`config.mk`:
```
export PLATFORM = asap7
export DESIGN_NAME = db_left_ctrl
export DESIGN_NICKNAME = d
export VERILOG_FILES = /design/src/rtl/db_left_ctrl.sv
export SDC_FILE = /design/constraint.sdc
export NUM_CORES = 1
export LEC_CHECK = 0
export ABC_AREA = 1
export BUFFER_PORTS_ARGS = -buffer_cell BUFx2_ASAP7_75t_R
export CORE_MARGIN = 1.5
export CORE_UTILIZATION = 50
export CORNER = TC
export CTS_CLUSTER_SIZE = 24
export DETAILED_ROUTE_END_ITERATION = 6
export PLACE_DENSITY = 0.88
export SYNTH_ARGS = -nofsm -noshare
export SYNTH_HDL_FRONTEND = slang
export SYNTH_SLANG_ARGS = --single-unit
```
`constraint.sdc`:
```
# times in ps, capacitances in fF
create_clock -name clk -period 1680 [get_ports clk]
set_input_delay 504 -clock clk [delete_from_list [all_inputs] [get_ports clk]]
set_output_delay 504 -clock clk [all_outputs]
set_load 5 [all_outputs]
```
`src/rtl/db_left_ctrl.sv`:
```
// db_left_ctrl: sequences the left-neighbour pixel buffer of the deblocking
// filter. STORE streams one LCU's left column (DEPTH words) into a single-port
// RAM; LOAD streams it back through a 2-entry skid FIFO, or streams zeros for
// the first LCU of a row, where no left neighbour exists.
//
// state | meaning
// ------+-----------------------------------------------------------
// IDLE  | waiting for start_i; RAM idle, no stream handshakes
// STORE | accepting DEPTH words, writing each to RAM as it arrives
// LOAD  | issuing reads (or zero fills) and draining the output FIFO
// DONE  | single-cycle completion pulse, then back to IDLE
module db_left_ctrl #(
  parameter int DATA_WIDTH = 128,
  parameter int ADDR_WIDTH = 4,
  parameter int DEPTH      = 16
) (
  input  logic                  clk,
  input  logic                  rst,
  input  logic                  start_i,
  input  logic                  mode_i,
  input  logic                  first_i,
  input  logic                  wr_valid_i,
  input  logic [DATA_WIDTH-1:0] wr_data_i,
  output logic                  wr_ready_o,
  output logic                  rd_valid_o,
  output logic [DATA_WIDTH-1:0] rd_data_o,
  input  logic                  rd_ready_i,
  output logic                  rd_last_o,
  output logic                  busy_o,
  output logic                  done_o,
  output logic                  cen_o,
  output logic                  wen_o,
  output logic                  ren_o,
  output logic [ADDR_WIDTH-1:0] addr_o,
  output logic [DATA_WIDTH-1:0] ram_wdata_o,
  input  logic [DATA_WIDTH-1:0] ram_rdata_i
);

  // One extra bit so a count of DEPTH never aliases address 0.
  localparam int CW = ADDR_WIDTH + 1;
  localparam logic [CW-1:0] DEPTH_C = CW'(DEPTH);
  localparam logic [CW-1:0] LAST_C  = CW'(DEPTH - 1);

  typedef enum logic [1:0] {
    S_IDLE  = 2'd0,
    S_STORE = 2'd1,
    S_LOAD  = 2'd2,
    S_DONE  = 2'd3
  } state_t;

  state_t                state;
  logic [CW-1:0]         cnt;       // words written (STORE) or reads issued (LOAD)
  logic [CW-1:0]         pop_cnt;   // words consumed by the filter in LOAD
  logic                  zero_q;    // LOAD streams zeros instead of RAM data
  logic                  inflight;  // a read (or zero fill) lands in the FIFO this cycle
  logic [DATA_WIDTH-1:0] fifo0;
  logic [DATA_WIDTH-1:0] fifo1;
  logic                  wr_ptr;
  logic                  rd_ptr;
  logic [1:0]            fifo_cnt;

  logic                  wr_hs;
  logic                  pop;
  logic [2:0]            occ;
  logic                  rd_issue;
  logic                  ram_rd;

  // Handshake decode and read-issue throttle; the slot freed by a same-cycle
  // pop is counted so a continuously ready consumer gets one word per cycle.
  always_comb begin
    wr_hs      = (state == S_STORE) && wr_valid_i;
    rd_valid_o = (state == S_LOAD) && (fifo_cnt != 2'd0);
    pop        = rd_valid_o && rd_ready_i;
    occ        = {1'b0, fifo_cnt} + {2'b00, inflight} - {2'b00, pop};
    rd_issue   = (state == S_LOAD) && (cnt < DEPTH_C) && (occ < 3'd2);
    ram_rd     = rd_issue && !zero_q;
  end

  // RAM port and stream outputs; writes are issued in the handshake cycle.
  always_comb begin
    wr_ready_o  = (state == S_STORE);
    cen_o       = !(wr_hs || ram_rd);
    wen_o       = !wr_hs;
    ren_o       = !((state == S_LOAD) && inflight && !zero_q);
    addr_o      = (wr_hs || ram_rd) ? cnt[ADDR_WIDTH-1:0] : '0;
    ram_wdata_o = wr_hs ? wr_data_i : '0;
    rd_data_o   = rd_valid_o ? (rd_ptr ? fifo1 : fifo0) : '0;
    rd_last_o   = rd_valid_o && (pop_cnt == LAST_C);
    busy_o      = (state != S_IDLE);
    done_o      = (state == S_DONE);
  end

  // Controller FSM with its counters and the 2-entry output FIFO.
  always_ff @(posedge clk or posedge rst) begin
    if (rst) begin
      state    <= S_IDLE;
      cnt      <= '0;
      pop_cnt  <= '0;
      zero_q   <= 1'b0;
      inflight <= 1'b0;
      fifo0    <= '0;
      fifo1    <= '0;
      wr_ptr   <= 1'b0;
      rd_ptr   <= 1'b0;
      fifo_cnt <= 2'd0;
    end else begin
      case (state)
        S_IDLE: begin
          if (start_i) begin
            cnt      <= '0;
            pop_cnt  <= '0;
            zero_q   <= first_i;
            inflight <= 1'b0;
            wr_ptr   <= 1'b0;
            rd_ptr   <= 1'b0;
            fifo_cnt <= 2'd0;
            state    <= mode_i ? S_LOAD : S_STORE;
          end
        end
        S_STORE: begin
          if (wr_hs) begin
            cnt <= cnt + 1'b1;
            if (cnt == LAST_C) state <= S_DONE;
          end
        end
        S_LOAD: begin
          inflight <= rd_issue;
          if (rd_issue) cnt <= cnt + 1'b1;
          // RAM data is only valid in the cycle after the read was issued.
          if (inflight) begin
            if (wr_ptr) fifo1 <= zero_q ? '0 : ram_rdata_i;
            else        fifo0 <= zero_q ? '0 : ram_rdata_i;
            wr_ptr <= ~wr_ptr;
          end
          if (pop) begin
            rd_ptr  <= ~rd_ptr;
            pop_cnt <= pop_cnt + 1'b1;
            if (pop_cnt == LAST_C) state <= S_DONE;
          end
          fifo_cnt <= fifo_cnt + {1'b0, inflight} - {1'b0, pop};
        end
        S_DONE: begin
          inflight <= 1'b0;
          state    <= S_IDLE;
        end
        default: state <= S_IDLE;
      endcase
    end
  end

endmodule

```
==> run summary, run 1 <==
status: complete, no violations
post-synth top area share: 44.79%
Tcrit/Tclk final: 77.25%
Syn-to-layout area delta: 22.69%
die area: 602.1 µm²
diode count: 0
dpl ws: 399.1 ps
CTS root buf: BUFx8
FF-to-FF setup slack: 1186 ps
ys flop type: DFFASRHQNx1
DRC: 0
ys async rst share: 100.0%
DR vias/cell: 7.309
cell count after synthesis: 1,715
Netlist cell types: 26
most common cell in the netlist: DFFASRHQNx1
final net count: 2,658
remaining global-route overflow: 0
Max Buffers Root-to-Sink: 3
max-slew violation count: 0
Hold Crit Endpoint: fifo1[81]
synth top area cells: DFFASRHQNx1 (45%), OAI21x1 (13%), NOR2x1 (10%)
Post-Route WL: 6783 µm
H-Tree Depth: 1
detailed router's first-iteration violation count: 306
Initial Util: 50.59%
layout cell share with drive strength beyond 1: 30.19%
pwr dens: 3114 nW/µm²
Peak VDD IR: 0.001659 V
mapped cell area: 231.9 µm²
WL/cell: 2.647 µm
HPWL after detailed placement: 4895 µm
RSZ-0062 raised after global routing: no
Final Hold Viols: 0
Hold-fix buffers, CTS: 0
Req. time, crit path: 1176 ps
ANT nets after route: 0
Max-slew headroom: 12.52%
Synthesis Warnings: 1
final setup vio count: 0
IO Pins: 531
TritonCTS buffer count: 17
Clock Pin Slew Worst Setup and Hold Paths: 20 ps
port bufs: 530
Hold WS: 56.26 ps
Seq cells post-synth: 274
clk sinks: 274
worst path arrival time: 794 ps
first-pass GRT wire length: 10,050 µm
DRT Pass-1 Iters: 4
FMAX: 770.5 MHz
worst hold start: fifo1[81]
crit path kind: primary input to output pin
register area share after synthesis: 44.79%
All-Layer GR Usage: 12.96%
Commonest cells post-synth: DFFASRHQNx1 (274), NOR2x1 (267), OAI21x1 (266), OR3x1 (258), INVx1 (161)
critical path endpoint category: output pin
setup TNS: 0 ps
CP startpoint kind: primary input
max_cap viols: 0
Setup Skew: 7.917 ps
Pleak: 221.6 nW
Die X: 24.54 µm
syn avg cell area: 0.1352 µm²
Post-CTS Setup Repair Bufs: 0
setup ws final: 382.2 ps
Yosys top cell by area: DFFASRHQNx1
largest net degree at the start of global routing: 130
Core ar.: 458.4 µm²
R2R Path End: fifo1[92]
row count: 79
Worst R2R Path Depth: 7
number of global-route vias before repair: 17,360
hold crit path type: flop to flop
Worst-Margin Slew: 279.9 ps
Vias: 18,730
CTS tree: done
die height: 24.54 µm
clock period minus worst slack: 1298 ps
worst skew pair latency: 85 ps
worst reg2reg startpoint: state[0]
hold depth: 1
CP Max Fanout: 82
Final Wtd Congestion: 0.8248
# fillers: 2,169
PostCTS Resize Cnt: 0
==> report_power, final <==
part	internal, mW	switching [mW]	total [mW]
clock	0.0772	0.0698	0.147
sequential	0.270	0.0728	0.343
combinational	0.133	0.264	0.396
total	0.480	0.406	0.886
==> cells in the final DEF, fill, tap and decap left out, types with 3 or more instances in the layout <==
cell | Yosys | layout
BUFx2 | 142 | 530
DFFASRHQNx1 | 274 | 274
TIEHIx1 | 1 | 274
NOR2x1 | 267 | 267
OAI21x1 | 266 | 266
OR3x1 | 258 | 258
INVx1 | 161 | 155
AND3x1 | 134 | 134
OA21x2 | 133 | 133
NAND2x1 | 20 | 20
BUFx16f | 0 | 14
AO21x1 | 11 | 11
AOI21x1 | 8 | 8
BUFx3 | 15 | 8
BUFx8 | 0 | 6
INVx4 | 1 | 5
INVx3 | 0 | 5
NAND3x1 | 5 | 5
BUFx6f | 0 | 5
BUFx10 | 0 | 4
NOR2x2 | 3 | 3
AO22x1 | 3 | 3
AND2x2 | 3 | 3
==> cell type report <==
type | instances | area (µm²) | share of cell area (%)
clock buffer | 23 | 6.022 | 2.116
sequential | 274 | 103.9 | 36.50
tap | 158 | 4.607 | 1.619
timing repair buffer | 545 | 40.84 | 14.35
tie | 274 | 11.98 | 4.212
inverter | 162 | 7.348 | 2.582
multi-input combinational | 1121 | 109.2 | 38.38
clock inverter | 6 | 0.6561 | 0.2306
==> critical path, cell delays in order <==
cell    delay [ps]
BUFx3           73
BUFx6f          59
AND3x1          32
INVx1           27
AND2x2          33
BUFx2           28
==> worst max path at each step <==
| stage | to | cells past startpoint | start |
|---|---|---|---|
| after floorplan | cnt[0] | 1 | rst |
| after global placement | cen_o | 6 | wr_valid_i |
| after detailed placement | cen_o | 6 | wr_valid_i |
| after CTS | cen_o | 6 | wr_valid_i |
| after global routing | cen_o | 6 | wr_valid_i |
| final | cen_o | 6 | wr_valid_i |
==> kinds of logic after synthesis <==
kind of cell,count (synthesis),synth area share [%]
other,1,0.01886
AOI/OAI and AO/OA,423,20.33
xor gates and xnor gates,3,0.2137
buffers and inverters,319,8.103
DFF,274,44.79
and+or+nand+nor,695,26.55
==> layer usage <==
layer	vias to the layer above	routed length, µm	track usage, %
M2	9849	1817	24.99
M4	378	1019	5.531
M3	1710	3183	25.13
M7	-	79	1.246
M5	28	678	7.797
M1	6747	-	-
M6	22	3	0.02008
==> stage by stage <==
stage / utilization [%] / cell area [µm²] / instances / power, mW
6_report: 62.07 / 284.5 / 2563 / 0.8861
3_3_place_gp: 60.52 / 277.4 / 2533 / 0.7321
5_1_grt: 62.07 / 284.5 / 2563 / 0.9144
3_5_place_dp: 60.52 / 277.4 / 2533 / 0.7400
4_1_cts: 61.97 / 284.1 / 2562 / 0.8842
2_1_floorplan: - / 243.9 / 1988 / 0.6774
==> flip-flops by register name (all words and copies together), names as in the netlist <==
signal	cells
cnt	5
fifo1	128
zero_q	1
pop_cnt	5
state	2
wr_ptr	1
inflight	1
fifo_cnt	2
fifo0	128
rd_ptr	1
(Power assumes the default switching activity.)
==> run 2: changes to the inputs <==
Settings changed: CORE_UTILIZATION 50 to 49, PLACE_DENSITY 0.88 to 0.9.
Clock period 1680 ps to 1090 ps, I/O delays scaled along.
==> run 2 against run 1 <==
Hold slack better by 0.29 ps. Critical endpoint is now ram_wdata_o[92]. Sequential cell count did not move. Register-to-register slack worse by 740 ps. Setup slack worse by 170 ps. Wire length increased by 0.13%. Die area increased by 1.8%. Total power increased by 53%. Sequential share of layout area hardly changed. Critical path type unchanged. First-iteration DRC count increased by 51%. The flow now finishes with violations (max-slew violations). Clock skew increased by 2.6 ps. Global-route usage shrank 0.24 points. Sequential power is 54% higher.
==> run summary, run 2 (same netlist as run 1, synthesis figures left out) <==
Final Wtd Congestion: 0.9225
die height: 24.76 µm
Req. time, crit path: 763 ps
CP Max Fanout: 60
final setup vio count: 0
Clock Pin Slew Worst Setup and Hold Paths: 16 ps
placed cell count: 2,537
number of global-route vias before repair: 17,470
register area: 103.9 µm²
IO Pins: 531
detailed router's first-iteration violation count: 463
HPWL after detailed placement: 4953 µm
worst hold start: fifo1[70]
FF-to-FF setup slack: 441 ps
Max Buffers Root-to-Sink: 3
critical path endpoint category: output pin
RSZ-0062 raised after global routing: no
All-Layer GR Usage: 12.72%
WL/cell: 2.647 µm
Post-CTS Setup Repair Bufs: 0
Tcrit/Tclk final: 80.36%
final net count: 2,659
first-pass GRT wire length: 9974 µm
H-Tree Depth: 1
DRC: 0
# fillers: 2,149
most frequent cells in the layout: BUFx2 (533), DFFASRHQNx1 (274), TIEHIx1 (274)
hold crit path type: flop to flop
DR vias/cell: 7.428
row count: 80
layout cell share with drive strength beyond 1: 30.22%
Setup Skew: 10.55 ps
setup ws final: 214.1 ps
die area: 612.8 µm²
clk sinks: 274
status: complete, but fails checks
Vias: 19,060
max_cap viols: 0
Die X: 24.76 µm
Max-slew headroom: -2.357%
biggest regs: fifo0 (128), fifo1 (128)
Initial Util: 49.46%
CP startpoint: wr_valid_i
placed cell areas: 277.8 µm²
TritonCTS buffer count: 16
worst path arrival time: 549 ps
Hold-fix buffers, CTS: 0
CTS root buf: BUFx8
failing checks: max-slew violations
ANT nets after route: 0
Post-Layout Cell Count: 2,566
Pleak: 221.4 nW
PostCTS Resize Cnt: 0
port bufs: 530
CTS tree: done
worst skew pair latency: 88 ps
DRT Pass-1 Iters: 4
pwr dens: 4758 nW/µm²
Design Power: 1.353 mW
worst reg2reg startpoint: state[0]
crit path kind: primary input to output pin
area of the multi-input gates: 109.2 µm²
Post-Route Utilization: 60.64%
clock period minus worst slack: 875.9 ps
remaining global-route overflow: 0
largest net degree at the start of global routing: 187
Peak VDD IR: 0.002800 V
CP startpoint kind: primary input
Core ar.: 468.9 µm²
Syn-to-layout area delta: 22.59%
FMAX: 1142 MHz
Final Hold Viols: 0
max-slew violation count: 17
dpl ws: 224.9 ps
cell area after layout: 284.3 µm²
diode count: 0
Post-Route WL: 6792 µm
Hold WS: 56.55 ps
leading cell type in the layout, fill and taps excluded: BUFx2
setup TNS: 0 ps
Worst-Margin Slew: 327.5 ps
## run 2: worst paths after layout
check | to | cells after the start
setup reg to reg | fifo1[74] | 8
setup / recovery | ram_wdata_o[92] | 4
min in group asynchronous | fifo0[56] | 2
max in group asynchronous | fifo1[0] | 3
hold / removal | fifo1[70] | 1
hold reg to reg | fifo1[70] | 1
## run 2: report_power, final
part / switching (mW) / leakage [nW] / total [mW] / internal, mW
Sequential: 0.113 / 41.7 / 0.529 / 0.416
Combinational: 0.407 / 171 / 0.612 / 0.205
Clock: 0.104 / 9.10 / 0.212 / 0.108
## run 2: layout make-up
type,instances,area share [%]
repair buffers,547,14.49
clock buffers,22,1.938
clock inverters,6,0.1897
well taps,160,1.641
tie cells,274,4.215
flip-flops and latches,274,36.53
multi-input cells,1121,38.41
inverters,162,2.584
## run 2: per-layer routing
layer | global-route usage [%] | vias to the layer above | routed length [µm] | share of wire, %
M1 | - | 6749 | - | -
M2 | 24.16 | 10080 | 1706 | 25
M3 | 25.10 | 1832 | 3239 | 48
M4 | 5.938 | 383 | 1145 | 17
M5 | 7.412 | 12 | 658 | 9.7
M6 | 0 | 10 | 1 | 0.015
M7 | 0.5656 | - | 41 | 0.60
## run 2: critical path, cell delays in order
cell,delay [ps]
BUFx3,54
BUFx3,68
AND3x1,38
BUFx2,30
==> run 3: changes to the inputs <==
Settings changed: CORE_UTILIZATION 49 to 50, PLACE_DENSITY 0.9 to 0.88.
Clock period 1090 ps to 885 ps, I/O delays scaled along.
==> run 3 against run 2 <==
Hold slack worse by 0.19 ps. Register-to-register slack worse by 68 ps. Wire length is 2.3% higher. Core utilization is 1.5 points higher. The run still ends with max-slew violations unresolved. Via count hardly changed.
==> run summary, run 3 (same netlist as run 1, synthesis figures left out) <==
status: complete, but fails checks
failing checks: max-slew violations
FMAX: 1327 MHz
Worst R2R Path Depth: 5
RSZ-0062 raised after global routing: no
Syn-to-layout area delta: 22.81%
Pleak: 222.3 nW
Final Wtd Congestion: 0.8114
Max Buffers Root-to-Sink: 3
ANT nets after route: 0
largest net degree at the start of global routing: 159
max-slew violation count: 130
row count: 79
Post-CTS Setup Repair Bufs: 0
Final Hold Viols: 0
CP startpoint kind: flop
final net count: 2,662
grt M3 use: 26.98%
Setup Skew: 10.53 ps
Initial Util: 50.59%
CP delay by family, top: buffers and inverters
die height: 24.54 µm
HPWL after detailed placement: 5095 µm
Hold-fix buffers, CTS: 0
H-Tree Depth: 1
All-Layer GR Usage: 13.28%
Worst-Margin Slew: 611.5 ps
pwr dens: 5899 nW/µm²
Post-Route WL: 6951 µm
die area: 602.1 µm²
M4 Use GR: 6.805%
DRT Pass-1 Iters: 4
CP Max Fanout: 59
critical path endpoint category: output pin
worst skew pair latency: 87 ps
grt M2 use: 24.52%
largest stage delay on the critical path: 90 ps
Hold Crit Endpoint: fifo1[13]
hold crit path type: flop to flop
first-pass GRT wire length: 10,240 µm
CP max-delay cell: DFFASRHQNx1
IO Pins: 531
diode count: 0
placed cell areas: 278.2 µm²
biggest regs: fifo0 (128), fifo1 (128)
max_cap viols: 0
worst path arrival time: 488 ps
final setup vio count: 0
CTS root buf: BUFx8
setup TNS: 0 ps
Vias: 19,070
Clock Pin Slew Worst Setup and Hold Paths: 18 ps
Req. time, crit path: 620 ps
TritonCTS buffer count: 16
CTS tree: done
clock period minus worst slack: 753.8 ps
Die X: 24.54 µm
Max-slew headroom: -91.10%
port bufs: 530
remaining global-route overflow: 0
R2R Path End: fifo0[31]
FF-to-FF setup slack: 373 ps
Most Used Layer, Global Route: M3
hold depth: 1
detailed router's first-iteration violation count: 388
crit path kind: flop to output pin
clk sinks: 274
most frequent cells in the layout: BUFx2 (529), DFFASRHQNx1 (274), TIEHIx1 (274)
cell area after layout: 284.8 µm²
worst reg2reg startpoint: state[0]
DR vias/cell: 7.434
PostCTS Resize Cnt: 0
number of global-route vias before repair: 17,490
CP cell instances: INVx4, NOR2x2, NAND2x1, INVx3, BUFx6f, OA21x2, BUFx2
Peak VDD IR: 0.003933 V
Core ar.: 458.4 µm²
Post-Route Utilization: 62.13%
layout cell share with drive strength beyond 1: 30.25%
leading cell type in the layout, fill and taps excluded: BUFx2
# fillers: 2,301
worst hold start: fifo1[13]
DRC: 0
worst path bufs/invs: 4
WL/cell: 2.710 µm
Tcrit/Tclk final: 85.18%
run 3: per-layer routing:
metal,wire (µm),up-vias
M7,65,-
M6,3,16
M5,552,14
M4,1131,358
M3,3424,1817
M2,1773,10110
M1,-,6753
run 3: how the worst max path moves through the flow:
stage                           from       endpoint  slack, ps  depth (start not counted)
final                       state[0]  rd_data_o[26]        131                          7
after global routing        state[0]  rd_data_o[47]        112                          7
after CTS                 rd_ready_i          cen_o        139                          7
after detailed placement  rd_ready_i          cen_o        140                          7
after global placement    rd_ready_i          cen_o        145                          7
after floorplan           rd_ready_i          cen_o        198                          5
run 3: metrics by stage:
step / hold WS [ps] / std cells / total power [mW] / worst slack (ps)
finish: 56.36 / 2565 / 1.680 / 131.2
global route: 57.61 / 2565 / 1.730 / 111.7
CTS: 56.90 / 2564 / 1.672 / 139.3
detailed placement: 57.39 / 2538 / 1.410 / 140.4
global placement: 56.72 / 2538 / 1.397 / 144.9
floorplan: 55.68 / 1988 / 1.284 / 197.9
run 3: area by class of cell:
class                           instances  area (µm²)  share of cell area [%]
Timing Repair Buffer                  550       41.51                   14.57
Multi-Input combinational cell       1121       109.2                   38.35
Tie cell                              274       11.98                   4.208
Inverter                              162       7.407                   2.600
Sequential cell                       274       103.9                   36.47
Tap cell                              158       4.607                   1.618
Clock inverter                          5      0.4811                  0.1689
Clock buffer                           21       5.745                   2.017
run 3: where the power goes:
part | switching, mW | internal [mW]
combinational | 0.504 | 0.258
sequential | 0.139 | 0.512
clock | 0.129 | 0.139
total | 0.771 | 0.909
run 3: worst register-to-register path, delay by kind of cell (launching register included):
family | cells | stage delay [ps]
DFF | 1 | 91
AOI/OAI and AO/OA | 1 | 254
buffers and inverters | 2 | 66
and+or+nand+nor | 2 | 75
